`config.mk`:
```
export PLATFORM = ihp-sg13g2
export DESIGN_NAME = wb_port_arbiter
export DESIGN_NICKNAME = d
export VERILOG_FILES = /design/src/rtl/wb_port_arbiter.sv
export SDC_FILE = /design/constraint.sdc
export NUM_CORES = 1
export LEC_CHECK = 0
export ABC_AREA = 1
export BUFFER_PORTS_ARGS = -buffer_cell sg13g2_buf_2
export CORE_ASPECT_RATIO = 0.75
export CORE_MARGIN = 24
export CORE_UTILIZATION = 50
export CTS_BUF_LIST = sg13g2_buf_8
export DETAILED_ROUTE_END_ITERATION = 16
export PLACE_DENSITY = 0.82
export SETUP_SLACK_MARGIN = 0.4
export SLEW_MARGIN = 20
export SYNTH_ARGS = -nofsm -noshare
export SYNTH_HDL_FRONTEND = slang
export SYNTH_SLANG_ARGS = --single-unit
```
`constraint.sdc`:
```
create_clock -name clk -period 2.9 [get_ports clk]
set_input_delay 0.435 -clock clk [delete_from_list [all_inputs] [get_ports clk]]
set_output_delay 0.435 -clock clk [all_outputs]
set_load 0.1 [all_outputs]
```
`src/rtl/wb_port_arbiter.sv`:
```
// ---------------------------------------------------------------------------
// wb_port_arbiter
//
// Shares the single register-file write port behind MEM/WB between the
// in-order pipeline writeback and results returned by the multi-cycle MDU
// (multiply/divide).
//   - The pipeline writeback always wins the port.
//   - MDU results are queued in a small FIFO and drained in free slots.
//   - If the head entry stays blocked too long, the arbiter raises
//     pipe_stall for one cycle. Upstream then inserts a bubble, and the head
//     drains in that bubble.
//   - All register-file write outputs are registered.
//
// Optional feature (compile-time macro WB_ARB_WAW_KILL_EN):
//   When defined, a pipeline write to register A invalidates every queued MDU
//   entry that targets A. The newer pipeline value then wins the WAW race.
//   Invalidated entries still pop in order, but they do not write.
//
// Parameters:
//   DEPTH         MDU result buffer entries (power of 2, >= 2)
//   STARVE_LIMIT  consecutive blocked cycles with a non-empty buffer before
//                 a bubble is forced (>= 1)
//
// Ports:
//   clk           in   1   clock, rising edge
//   rst_n         in   1   asynchronous active-low reset
//   pipe_wr_en    in   1   pipeline writeback valid (MEM/WB RegWr)
//   pipe_wr_addr  in   5   pipeline destination register
//   pipe_wr_data  in  32   pipeline writeback data
//   mdu_valid     in   1   MDU result valid
//   mdu_ready     out  1   buffer can accept a result (not full)
//   mdu_addr      in   5   MDU destination register
//   mdu_data      in  32   MDU result
//   pipe_stall    out  1   freeze the stage feeding MEM/WB for one cycle
//   rf_wr_en      out  1   register-file write enable (registered)
//   rf_wr_addr    out  5   register-file write address (registered)
//   rf_wr_data    out 32   register-file write data (registered)
// ---------------------------------------------------------------------------
module wb_port_arbiter #(
    parameter int unsigned DEPTH        = 2,
    parameter int unsigned STARVE_LIMIT = 4
) (
    input  logic        clk,
    input  logic        rst_n,
    input  logic        pipe_wr_en,
    input  logic [4:0]  pipe_wr_addr,
    input  logic [31:0] pipe_wr_data,
    input  logic        mdu_valid,
    output logic        mdu_ready,
    input  logic [4:0]  mdu_addr,
    input  logic [31:0] mdu_data,
    output logic        pipe_stall,
    output logic        rf_wr_en,
    output logic [4:0]  rf_wr_addr,
    output logic [31:0] rf_wr_data
);

    localparam int unsigned PW = (DEPTH > 1) ? $clog2(DEPTH) : 1;
    localparam int unsigned CW = PW + 1;
    localparam int unsigned SW = (STARVE_LIMIT > 1) ? $clog2(STARVE_LIMIT) : 1;

    localparam logic [CW-1:0] FULL_CNT   = CW'(DEPTH);
    localparam logic [SW-1:0] STARVE_MAX = SW'(STARVE_LIMIT - 1);

    typedef enum logic [1:0] {
        S_IDLE  = 2'd0,
        S_WAIT  = 2'd1,
        S_STEAL = 2'd2,
        S_GRANT = 2'd3
    } state_e;

    // -----------------------------------------------------------------------
    // State
    // -----------------------------------------------------------------------
    state_e          state_q,    state_d;
    logic [SW-1:0]   starve_q,   starve_d;
    logic [PW-1:0]   wr_ptr_q,   wr_ptr_d;
    logic [PW-1:0]   rd_ptr_q,   rd_ptr_d;
    logic [CW-1:0]   count_q,    count_d;
    logic [DEPTH-1:0] buf_vld_q, buf_vld_d;
    logic [4:0]      buf_addr_q [DEPTH];
    logic [31:0]     buf_data_q [DEPTH];

    logic            rf_wr_en_q,   rf_wr_en_d;
    logic [4:0]      rf_wr_addr_q, rf_wr_addr_d;
    logic [31:0]     rf_wr_data_q, rf_wr_data_d;

    // -----------------------------------------------------------------------
    // Slot / buffer status
    // -----------------------------------------------------------------------
    logic        slot_busy;
    logic        buf_empty;
    logic        buf_full;
    logic        push;
    logic        pop;
    logic        head_vld;
    logic [4:0]  head_addr;
    logic [31:0] head_data;

    // A write to $0 is architecturally a no-op, so it leaves the slot free.
    assign slot_busy = pipe_wr_en && (pipe_wr_addr != 5'd0);
    assign buf_empty = (count_q == '0);
    assign buf_full  = (count_q == FULL_CNT);

    // A push is refused when full, even if the head pops in the same cycle.
    // This keeps mdu_ready a function of occupancy alone.
    assign push = mdu_valid && !buf_full;

    // Any free slot drains the head, whatever the FSM state. If a STEAL cycle
    // happens to be free, the head drains there and GRANT may find the
    // buffer empty.
    assign pop  = !slot_busy && !buf_empty;

    assign head_vld  = buf_vld_q[rd_ptr_q];
    assign head_addr = buf_addr_q[rd_ptr_q];
    assign head_data = buf_data_q[rd_ptr_q];

    // -----------------------------------------------------------------------
    // Buffer pointer / occupancy next-state
    // -----------------------------------------------------------------------
    always_comb begin
        wr_ptr_d = wr_ptr_q;
        rd_ptr_d = rd_ptr_q;
        count_d  = count_q;
        if (push) begin
            wr_ptr_d = wr_ptr_q + PW'(1);
        end
        if (pop) begin
            rd_ptr_d = rd_ptr_q + PW'(1);
        end
        case ({push, pop})
            2'b10:   count_d = count_q + CW'(1);
            2'b01:   count_d = count_q - CW'(1);
            default: count_d = count_q;
        endcase
    end

    // Valid bits. The kill runs before the push so that an entry entering in
    // the same cycle as a matching pipeline write survives. A kill that lands
    // on an unoccupied slot is harmless, because a push always sets valid.
    always_comb begin
        buf_vld_d = buf_vld_q;
`ifdef WB_ARB_WAW_KILL_EN
        if (slot_busy) begin
            for (int i = 0; i < int'(DEPTH); i++) begin
                if (buf_addr_q[i] == pipe_wr_addr) begin
                    buf_vld_d[i] = 1'b0;
                end
            end
        end
`endif
        if (push) begin
            buf_vld_d[wr_ptr_q] = 1'b1;
        end
    end

    // -----------------------------------------------------------------------
    // Register-file write port next-state
    // -----------------------------------------------------------------------
    always_comb begin
        rf_wr_en_d   = 1'b0;
        rf_wr_addr_d = rf_wr_addr_q;
        rf_wr_data_d = rf_wr_data_q;
        if (slot_busy) begin
            rf_wr_en_d   = 1'b1;
            rf_wr_addr_d = pipe_wr_addr;
            rf_wr_data_d = pipe_wr_data;
        end else if (pop && head_vld && (head_addr != 5'd0)) begin
            rf_wr_en_d   = 1'b1;
            rf_wr_addr_d = head_addr;
            rf_wr_data_d = head_data;
        end
    end

    // -----------------------------------------------------------------------
    // FSM: next-state
    // -----------------------------------------------------------------------
    always_comb begin
        state_d  = state_q;
        starve_d = starve_q;
        case (state_q)
            S_IDLE: begin
                starve_d = '0;
                if (push) begin
                    state_d = S_WAIT;
                end
            end
            S_WAIT: begin
                if (pop) begin
                    starve_d = '0;
                    if (count_d == '0) begin
                        state_d = S_IDLE;
                    end
                end else if (slot_busy) begin
                    if (starve_q == STARVE_MAX) begin
                        state_d = S_STEAL;
                    end else begin
                        starve_d = starve_q + SW'(1);
                    end
                end
            end
            S_STEAL: begin
                state_d = S_GRANT;
            end
            S_GRANT: begin
                // Upstream owes a bubble here. If it still writes, the
                // pipeline wins, and any leftover entry restarts its wait.
                starve_d = '0;
                state_d  = (count_d != '0) ? S_WAIT : S_IDLE;
            end
            default: begin
                state_d  = S_IDLE;
                starve_d = '0;
            end
        endcase
    end

    // -----------------------------------------------------------------------
    // FSM: outputs (state-decoded only, no combinational input path)
    // -----------------------------------------------------------------------
    always_comb begin
        pipe_stall = (state_q == S_STEAL);
    end

    assign mdu_ready  = !buf_full;
    assign rf_wr_en   = rf_wr_en_q;
    assign rf_wr_addr = rf_wr_addr_q;
    assign rf_wr_data = rf_wr_data_q;

    // -----------------------------------------------------------------------
    // FSM and control registers
    // -----------------------------------------------------------------------
    always_ff @(posedge clk or negedge rst_n) begin
        if (!rst_n) begin
            state_q      <= S_IDLE;
            starve_q     <= '0;
            wr_ptr_q     <= '0;
            rd_ptr_q     <= '0;
            count_q      <= '0;
            buf_vld_q    <= '0;
            rf_wr_en_q   <= 1'b0;
            rf_wr_addr_q <= 5'd0;
            rf_wr_data_q <= 32'd0;
        end else begin
            state_q      <= state_d;
            starve_q     <= starve_d;
            wr_ptr_q     <= wr_ptr_d;
            rd_ptr_q     <= rd_ptr_d;
            count_q      <= count_d;
            buf_vld_q    <= buf_vld_d;
            rf_wr_en_q   <= rf_wr_en_d;
            rf_wr_addr_q <= rf_wr_addr_d;
            rf_wr_data_q <= rf_wr_data_d;
        end
    end

    // Payload storage has no reset. Occupancy and valid bits gate every use.
    always_ff @(posedge clk) begin
        if (push) begin
            buf_addr_q[wr_ptr_q] <= mdu_addr;
            buf_data_q[wr_ptr_q] <= mdu_data;
        end
    end

endmodule
```
==> results of run 1 <==
## flip-flops by register name (all words and copies together) (netlist names)
signal	cells
buf_data_q	64
rf_wr_data	32
buf_addr_q	10
rf_wr_addr	5
buf_vld_q	2
count_q	2
starve_q	2
state_q	2
rd_ptr_q	1
rf_wr_en	1
wr_ptr_q	1
## kinds of logic after synthesis
family / Yosys count
AO/OA/AOI/OAI: 157
multiplexers: 32
flip-flops: 122
other: 1
AND/OR/NAND/NOR: 203
XOR/XNOR: 2
buffers and inverters: 93
## per-layer routing
metal / global-route usage [%] / vias to the layer above
Metal2: 21.1 / 2145
Metal3: 12.0 / 68
Metal5: 0 / -
Metal4: 0.0494 / 0
Metal1: - / 2548
## path summary, 6_finish.rpt
check	slack, ns	end	depth (start not counted)
max	1.17	rf_wr_data[3]	11
max in group asynchronous	1.82	rf_wr_data[21]	4
min in group asynchronous	0.36	rf_wr_addr[4]	1
min	0.29	buf_data_q[0][17]	2
min reg2reg	0.29	buf_data_q[0][17]	2
max reg2reg	1.17	rf_wr_data[3]	11
## cells in the final DEF, fill, tap and decap left out, drive strengths merged, types with 3 or more instances in the layout
cell type,Yosys,routed
tiehi,1,74
nand2,104,104
nand3,7,7
nor2,47,47
a21oi,70,70
dfrbpq,122,122
mux2,32,32
nand4,3,3
inv,55,61
buf,38,227
nand2b,8,8
o21ai,87,87
nor2b,32,32
## metrics by stage
step                worst slack (ns)  util [%]
finish                          1.17      65.6
detailed placement              1.03      59.7
global route                    1.00      65.6
CTS                             1.18      65.6
floorplan                       1.43         -
global placement                1.12      59.7
## report_power, final
group | internal, mW | total [mW] | switching (mW)
clock | 1.24 | 1.81 | 0.575
combinational | 0.725 | 2.44 | 1.71
sequential | 3.35 | 3.63 | 0.274
total | 5.32 | 7.88 | 2.56
## critical path: stages, from the launching register on
cell      delay, ns
dfrbpq_1       0.18
buf_1          0.18
inv_2          0.10
o21ai_1        0.15
nand4_1        0.14
nand4_1        0.06
nand2_1        0.12
buf_1          0.17
buf_1          0.16
buf_1          0.17
nor2_1         0.10
a21oi_1        0.06
## cell type report
class,instances,area share [%]
flip-flops and latches,122,45.5
multi-input cells,394,27.6
repair buffers,178,11.5
clock buffers,49,8.80
tie cells,74,4.09
inverters,55,2.31
clock inverters,6,0.249
==> flow_summary.ini, run 1 <==
[status]
run_status = finished with violations
violations = max-fanout violations

[power_and_ir_drop]
power_leakage_nw = 519
ir_worst_vdd_mv = 4.75
report.power.total_mw = 7.88
power_density_nw_per_um2 = 600

[logic_synthesis]
yosys-top-cells-count = 122 x dfrbpq_1, 102 x nand2_1, 87 x o21ai_1
netlist_area_um2 = 10300
yosys.area_share.simple_pct = 15.5
synth-xor-area-share_pct = 0.281
seq_area_frac_synth_pct = 57.9
synth_seq_cells = 122
synth_top_cell_area_share_pct = 57.9
synthCells = 610
ys_types = 21
synth.area.top_cells = dfrbpq_1 58%, o21ai_1 7.6%, nand2_1 7.2%
yosysMostFrequentCell = dfrbpq_1
synth-main-ff-cell = dfrbpq_1
synth_compound_area_share_pct = 13.8
muxShareOfSynthArea_pct = 5.63
synth_comb_area_leader = simple AND/OR/NAND/NOR gates
synth_area_leader_cell = dfrbpq_1
synth.avg_cell_area_um2 = 16.9
ys_warn_count = 1

[routing]
antenna_left = 0
first_iter_violations = 218
dr.pass1.iters = 4
vias = 4761
metal3_length_um = 8920
wl_metal4_um = 308
wl_per_cell_um = 24.6
top_layer_used = Metal4
routed_wl_um = 21600
drt-metal2-wl_um = 12400
viasPerCell = 5.42
route.detailed.drc = 0

[clocking]
clock_sinks = 122
postCtsSetupRepairBufs = 0
cts_root_buf = buf_8
clk_latency_ns = 0.29
clock_path_buffers = 3
cts_htree_levels = 5
cts_tree = done
cts_buffers = 49
clk_pin_slew_ns = 0.02
cts_hold_buf = 0
cts_resized = 0

[critical_path]
cp-start-kind = flop
critPathKind = reg -> reg
r2r-start = rd_ptr_q
arrival_ns = 1.89
cp-end-kind = flop
path_max_fanout = 8
startpoint = rd_ptr_q
worstPathRequired_ns = 3.06

[layout]
layout.nets = 952
antennaDiodeCount = 0
fin_cells = 878
fin_area_um2 = 13100
syn_to_final_growth_pct = 27.3
multi_input_area_um2 = 3630
seqCellArea_um2 = 5980
drive_gt1_share_pct = 19.9
n_fill_cell = 997

[timing]
timing_worst_slew_pin_value_ns = 0.246
drv_slew = 0
fin_crit_sh_pct = 59.7
relSlewSlack_pct = 90.2
holdWs_ns = 0.288
setup_tns_ns = 0
fmax_mhz = 578
drv_fanout = 1
setup_viol = 0
fin_skew_ns = 0.00373
hold_viol = 0
rsz0062_at_grt = false
period_minus_slack_ns = 1.73

[floorplanning]
io_pins = 118
die_h_um = 172
start_util_pct = 51.5
core_um2 = 20000
dieArea_um2 = 36900
dieWidth_um = 214
fp-row-count = 32
nWellTaps = 0

[grt]
grt_overflow = 0
grt_pass1_vias = 4997
grt_pass1_wl_um = 33700
grt_start_max_net_pins = 17
grt_antenna_before_repair = 0
track_usage_pct = 7.99

[place]
place.gp.congestion = 0.531
placed_cells_incl_taps = 823
dpl_cell_area_um2 = 12000
dp_hpwl_um = 17200
port_buffers = 117

[min_path]
worstHoldPathType = reg -> reg
min_from = buf_data_q[0][17]

[flow_run]
drv_cap = 0
No activity file was read; power rests on OpenSTA's default activity.
==> run 2: changes to the inputs <==
- clock period: 2.9 -> 1.7 ns (I/O delays scaled with it)
==> flow_summary.ini, run 2 (same netlist as run 1, synthesis figures left out) <==
[layout]
largest_reg_flops = 64
layout_commonest_cell = buf_2
regMostFlops = buf_data_q
antennaDiodeCount = 0
syn_to_final_growth_pct = 31.7
final_cell_mix = 138 x buf_2, 121 x dfrbpq_1, 98 x nand2_1
layout.nets = 971
drive_gt1_share_pct = 25.4

[routing]
routed_wl_um = 23300
wl_per_cell_um = 26.0
antenna_left = 0
route.detailed.drc = 0
vias = 5012
dr.pass1.iters = 4
viasPerCell = 5.59
first_iter_violations = 321

[clocking]
cts_tree = done
clk_latency_ns = 0.30
clock_sinks = 122
cts_buffers = 49
clock_path_buffers = 3
cts_hold_buf = 0
cts_htree_levels = 5
cts_root_buf = buf_8
clk_pin_slew_ns = 0.02

[floorplanning]
nWellTaps = 0
core_um2 = 20000
dieArea_um2 = 36900
fp-row-count = 32
die_h_um = 172
start_util_pct = 51.5
dieWidth_um = 214
io_pins = 118

[place]
port_buffers = 117
dp_hpwl_um = 17600
place.gp.congestion = 0.526

[critical_path]
reg2reg_depth = 10
crit_end = rf_wr_data[26]
critPathKind = reg -> reg
cp-end-kind = flop
worstPathRequired_ns = 1.86
regToRegSetupSlack_ns = 0.39
arrival_ns = 1.47
r2r-start = rd_ptr_q
startpoint = rd_ptr_q
path_max_fanout = 8
cp-start-kind = flop
worstReg2RegEnd = rf_wr_data[26]

[power_and_ir_drop]
clkPwrFrac_pct = 22.4
power_leakage_nw = 504
ir_worst_vdd_mv = 13.8
power_frac_seq_pct = 44.8
power_density_nw_per_um2 = 1020
switching_share_pct = 32.8
p_comb_share_pct = 32.8
p_int_mw = 9.34
switchingPower_mw = 4.56

[grt]
grt_start_max_net_pins = 17
grt_antenna_before_repair = 0
grt_overflow = 0
track_usage_pct = 8.43
grt_pass1_vias = 5138
grt_pass1_wl_um = 35200

[flow_run]
drv_cap = 0

[timing]
drv_slew = 0
fmax_mhz = 764
rsz0062_at_grt = true
drv_fanout = 1
setup_viol = 0
setup_tns_ns = 0
fin_crit_sh_pct = 76.9
timing_worst_slew_pin_value_ns = 0.246
fin_skew_ns = 0.00975
hold_viol = 0
period_minus_slack_ns = 1.31
relSlewSlack_pct = 90.2
holdWs_ns = 0.154

[min_path]
worstHoldPathType = in -> reg

[status]
violations = max-fanout violations
run_status = finished with violations
==> run 2: changes by cell type in the layout (fill, tap and decap cells not counted), moves of 2 or more <==
cell,delta
buf_16,+2
nor2_1,-10
a21oi_1,-5
buf_4,+5
buf_1,-13
buf_8,+5
nand2_2,+4
a21oi_2,+5
nand2_1,-4
nor2_2,+10
buf_2,+20
==> run 2: worst max-delay path, cell delays in order, from the launching register on <==
cell	delay (ns)
dfrbpq_2	0.23
inv_2	0.08
o21ai_1	0.18
nand4_1	0.15
nand4_1	0.07
nand2_2	0.07
buf_8	0.10
buf_16	0.07
buf_16	0.07
nor2_1	0.07
a21oi_1	0.06
==> run 2: cell type report <==
type / instances / area, um2
Timing Repair Buffer: 197 / 1870
Multi-Input combinational cell: 394 / 3710
Tie cell: 74 / 537
Sequential cell: 122 / 5980
Clock inverter: 6 / 32.7
Clock buffer: 49 / 1160
Inverter: 55 / 303
Fill cell: 955 / 6440
==> run 2: how the worst min path moves through the flow <==
stage / start / endpoint / cells after the start
after global routing: mdu_data[1] / buf_data_q[1][1] / 3
after detailed placement: buf_data_q[1][8] / buf_data_q[1][8] / 2
after CTS: mdu_addr[4] / buf_addr_q[1][4] / 3
after floorplan: buf_addr_q[0][0] / buf_addr_q[0][0] / 2
final: mdu_data[18] / buf_data_q[0][18] / 3
after global placement: buf_vld_q[0] / buf_vld_q[0] / 2
==> run 2: what timing repair did <==
action | in CTS | in global routing
hold endpoints to repair | 0 | 0
pin swaps | 1 | 3
resized for setup | 27 | 38
setup endpoints to repair | 38 | 98
setup buffers | 6 | 3
==> run 2: through the flow <==
stage                     area, um2  util (%)  cells  setup WS, ns  power, mW
after global placement        12000      60.1    833         0.211       10.2
after CTS                     13400      66.7    894         0.380       13.7
after global routing          13600      67.9    897         0.280       14.5
after floorplan               10900         -    683         0.475       9.38
after detailed placement      12000      60.1    833         0.195       10.4
final                         13600      67.9    897         0.392       13.9
==> run 2: layer usage <==
metal | vias to the layer above | wire (um) | GRT usage (%)
Metal1 | 2589 | - | -
Metal2 | 2305 | 13200 | 22.8
Metal3 | 118 | 9320 | 12.2
Metal4 | 0 | 753 | 0.0864
Metal5 | - | 0 | 0
==> run 2: power by group through the flow <==
stage | logic [mW] | registers (mW) | clock network (mW)
CTS | 4.35 | 6.21 | 3.13
global placement | 4.07 | 6.16 | 0
floorplan | 1.80 | 7.58 | 0
global route | 4.88 | 6.32 | 3.30
detailed placement | 4.19 | 6.22 | 0
finish | 4.56 | 6.22 | 3.11
==> run 3: changes to the inputs <==
- PLACE_DENSITY: 0.82 -> 0.85
- clock period: 1.7 -> 1.2 ns (I/O delays scaled with it)
==> flow_summary.ini, run 3 (same netlist as run 1, synthesis figures left out) <==
[layout]
syn_to_final_growth_pct = 74.1
n_fill_cell = 384
antennaDiodeCount = 0
largest_reg_flops = 64
drive_gt1_share_pct = 45.1
fin_cells = 1003
layout_commonest_cell = buf_2
regMostFlops = buf_data_q
layout.nets = 1075
final_cell_mix = 99 x buf_2, 97 x buf_1, 87 x o21ai_1

[timing]
fin_skew_ns = 0.0129
rsz0062_at_grt = true
hold_viol = 0
relSlewSlack_pct = 87.7
drv_slew = 0
fin_crit_sh_pct = 127
period_minus_slack_ns = 1.52
finalWorstSetupSlack_ns = -0.320
setup_viol = 47
timing_worst_slew_pin_value_ns = 0.309
drv_fanout = 1
holdWs_ns = 0.0783
fmax_mhz = 658

[clocking]
cts_tree = done
clk_latency_ns = 0.31
clock_path_buffers = 3
cts_hold_buf = 0
clock_sinks = 122
cts_root_buf = buf_8
cts_buffers = 49
clk_pin_slew_ns = 0.03
cts_htree_levels = 5

[min_path]
whs_endpoint = buf_data_q[0][25]
whs_path_depth = 3
min_from = mdu_data[25]
worstHoldPathType = in -> reg

[power_and_ir_drop]
power_density_nw_per_um2 = 1470
switching_share_pct = 34.5
clkPwrFrac_pct = 17.9
p_comb_share_pct = 45.8
report.power.total_mw = 26.4
switchingPower_mw = 9.10
ir_worst_vdd_mv = 14.6
power_leakage_nw = 399
p_int_mw = 17.3
power_frac_seq_pct = 36.3

[place]
post-place-ws_ns = -0.0746
port_buffers = 117
dp_hpwl_um = 17500
placed_cells_incl_taps = 844
place.gp.congestion = 0.530

[grt]
grt_pass1_vias = 6193
grt_antenna_before_repair = 0
grt_pass1_wl_um = 49400
grt_start_max_net_pins = 17
grt_overflow = 0
track_usage_pct = 12.3

[critical_path]
worstReg2RegEnd = rf_wr_addr[1]
cp-end-kind = flop
startpoint = buf_addr_q[0][1]
path_max_fanout = 2
worstPathRequired_ns = 1.37
cp-start-kind = flop
arrival_ns = 1.69
regToRegSetupSlack_ns = -0.32
critPathKind = reg -> reg
reg2reg_depth = 13
r2r-start = buf_addr_q[0][1]

[flow_run]
drv_cap = 0

[floorplanning]
nWellTaps = 0
die_h_um = 172
fp-row-count = 32
core_um2 = 20000
io_pins = 118
dieArea_um2 = 36900
start_util_pct = 51.5
dieWidth_um = 214

[routing]
dr.pass1.iters = 4
routed_wl_um = 41800
metal3_length_um = 15200
wl_per_cell_um = 41.7
viasPerCell = 6.93
vias = 6946
drt-metal2-wl_um = 20400
first_iter_violations = 847
wl_metal4_um = 6040
route.detailed.drc = 0
antenna_left = 0

[status]
run_status = finished with violations
violations = max-fanout violations, negative setup slack
run 3: per-layer routing:
| layer | GRT usage, % | vias to the layer above | share of wire, % |
|---|---|---|---|
| Metal1 | - | 2796 | - |
| Metal5 | 0 | - | 0.31 |
| Metal2 | 33.9 | 3424 | 49 |
| Metal3 | 16.0 | 713 | 36 |
| Metal4 | 1.60 | 13 | 14 |
run 3: final cells by class:
class / instances / area (um2) / share of cell area, %
flip-flops and latches: 122 / 6050 / 33.7
repair buffers: 301 / 5650 / 31.5
multi-input cells: 394 / 4200 / 23.4
clock buffers: 49 / 1160 / 6.43
tie cells: 74 / 537 / 2.99
inverters: 55 / 323 / 1.80
clock inverters: 8 / 43.5 / 0.242
run 3: repair_timing:
item | CTS | global route
endpoints found under the setup margin | 158 | 161
gates resized for setup | 292 | 74
setup buffers | 74 | 28
pin swaps | 25 | 30
run 3: power by group through the flow:
stage	Sequential [mW]	Clock [mW]	Combinational [mW]
floorplan	10.9	0	3.51
detailed placement	8.95	0	6.40
global route	9.66	4.86	12.5
CTS	9.29	4.41	10.1
global placement	8.86	0	6.21
finish	9.59	4.72	12.1
run 3: worst max path at each step:
| stage | slack [ns] | to | depth (start not counted) |
|---|---|---|---|
| after floorplan | 0.05 | state_q[0] | 10 |
| after global placement | -0.03 | rf_wr_data[21] | 5 |
| after detailed placement | -0.07 | rf_wr_data[6] | 9 |
| after CTS | -0.005 | rf_wr_data[1] | 9 |
| after global routing | -0.36 | rf_wr_addr[1] | 13 |
| final | -0.32 | rf_wr_addr[1] | 13 |
run 3: per-stage QoR:
| step | setup TNS (ns) | util [%] | cell area [um2] |
|---|---|---|---|
| floorplan | 0 | - | 11900 |
| global placement | -0.187 | 63.3 | 12700 |
| detailed placement | -1.60 | 63.3 | 12700 |
| CTS | -0.00579 | 85.4 | 17100 |
| global route | -12.46 | 89.7 | 18000 |
| finish | -9.29 | 89.7 | 18000 |
run 3: critical path, cell delays in order (launching register included):
cell and delay [ns]:
dfrbpq_1 0.21, inv_1 0.06, o21ai_1 0.20, buf_2 0.15, buf_2 0.09, buf_1 0.08, buf_1 0.09, buf_1 0.08
buf_1 0.07, buf_2 0.08, nand2_2 0.06, o21ai_1 0.07, nand2_1 0.10, o21ai_1 0.06
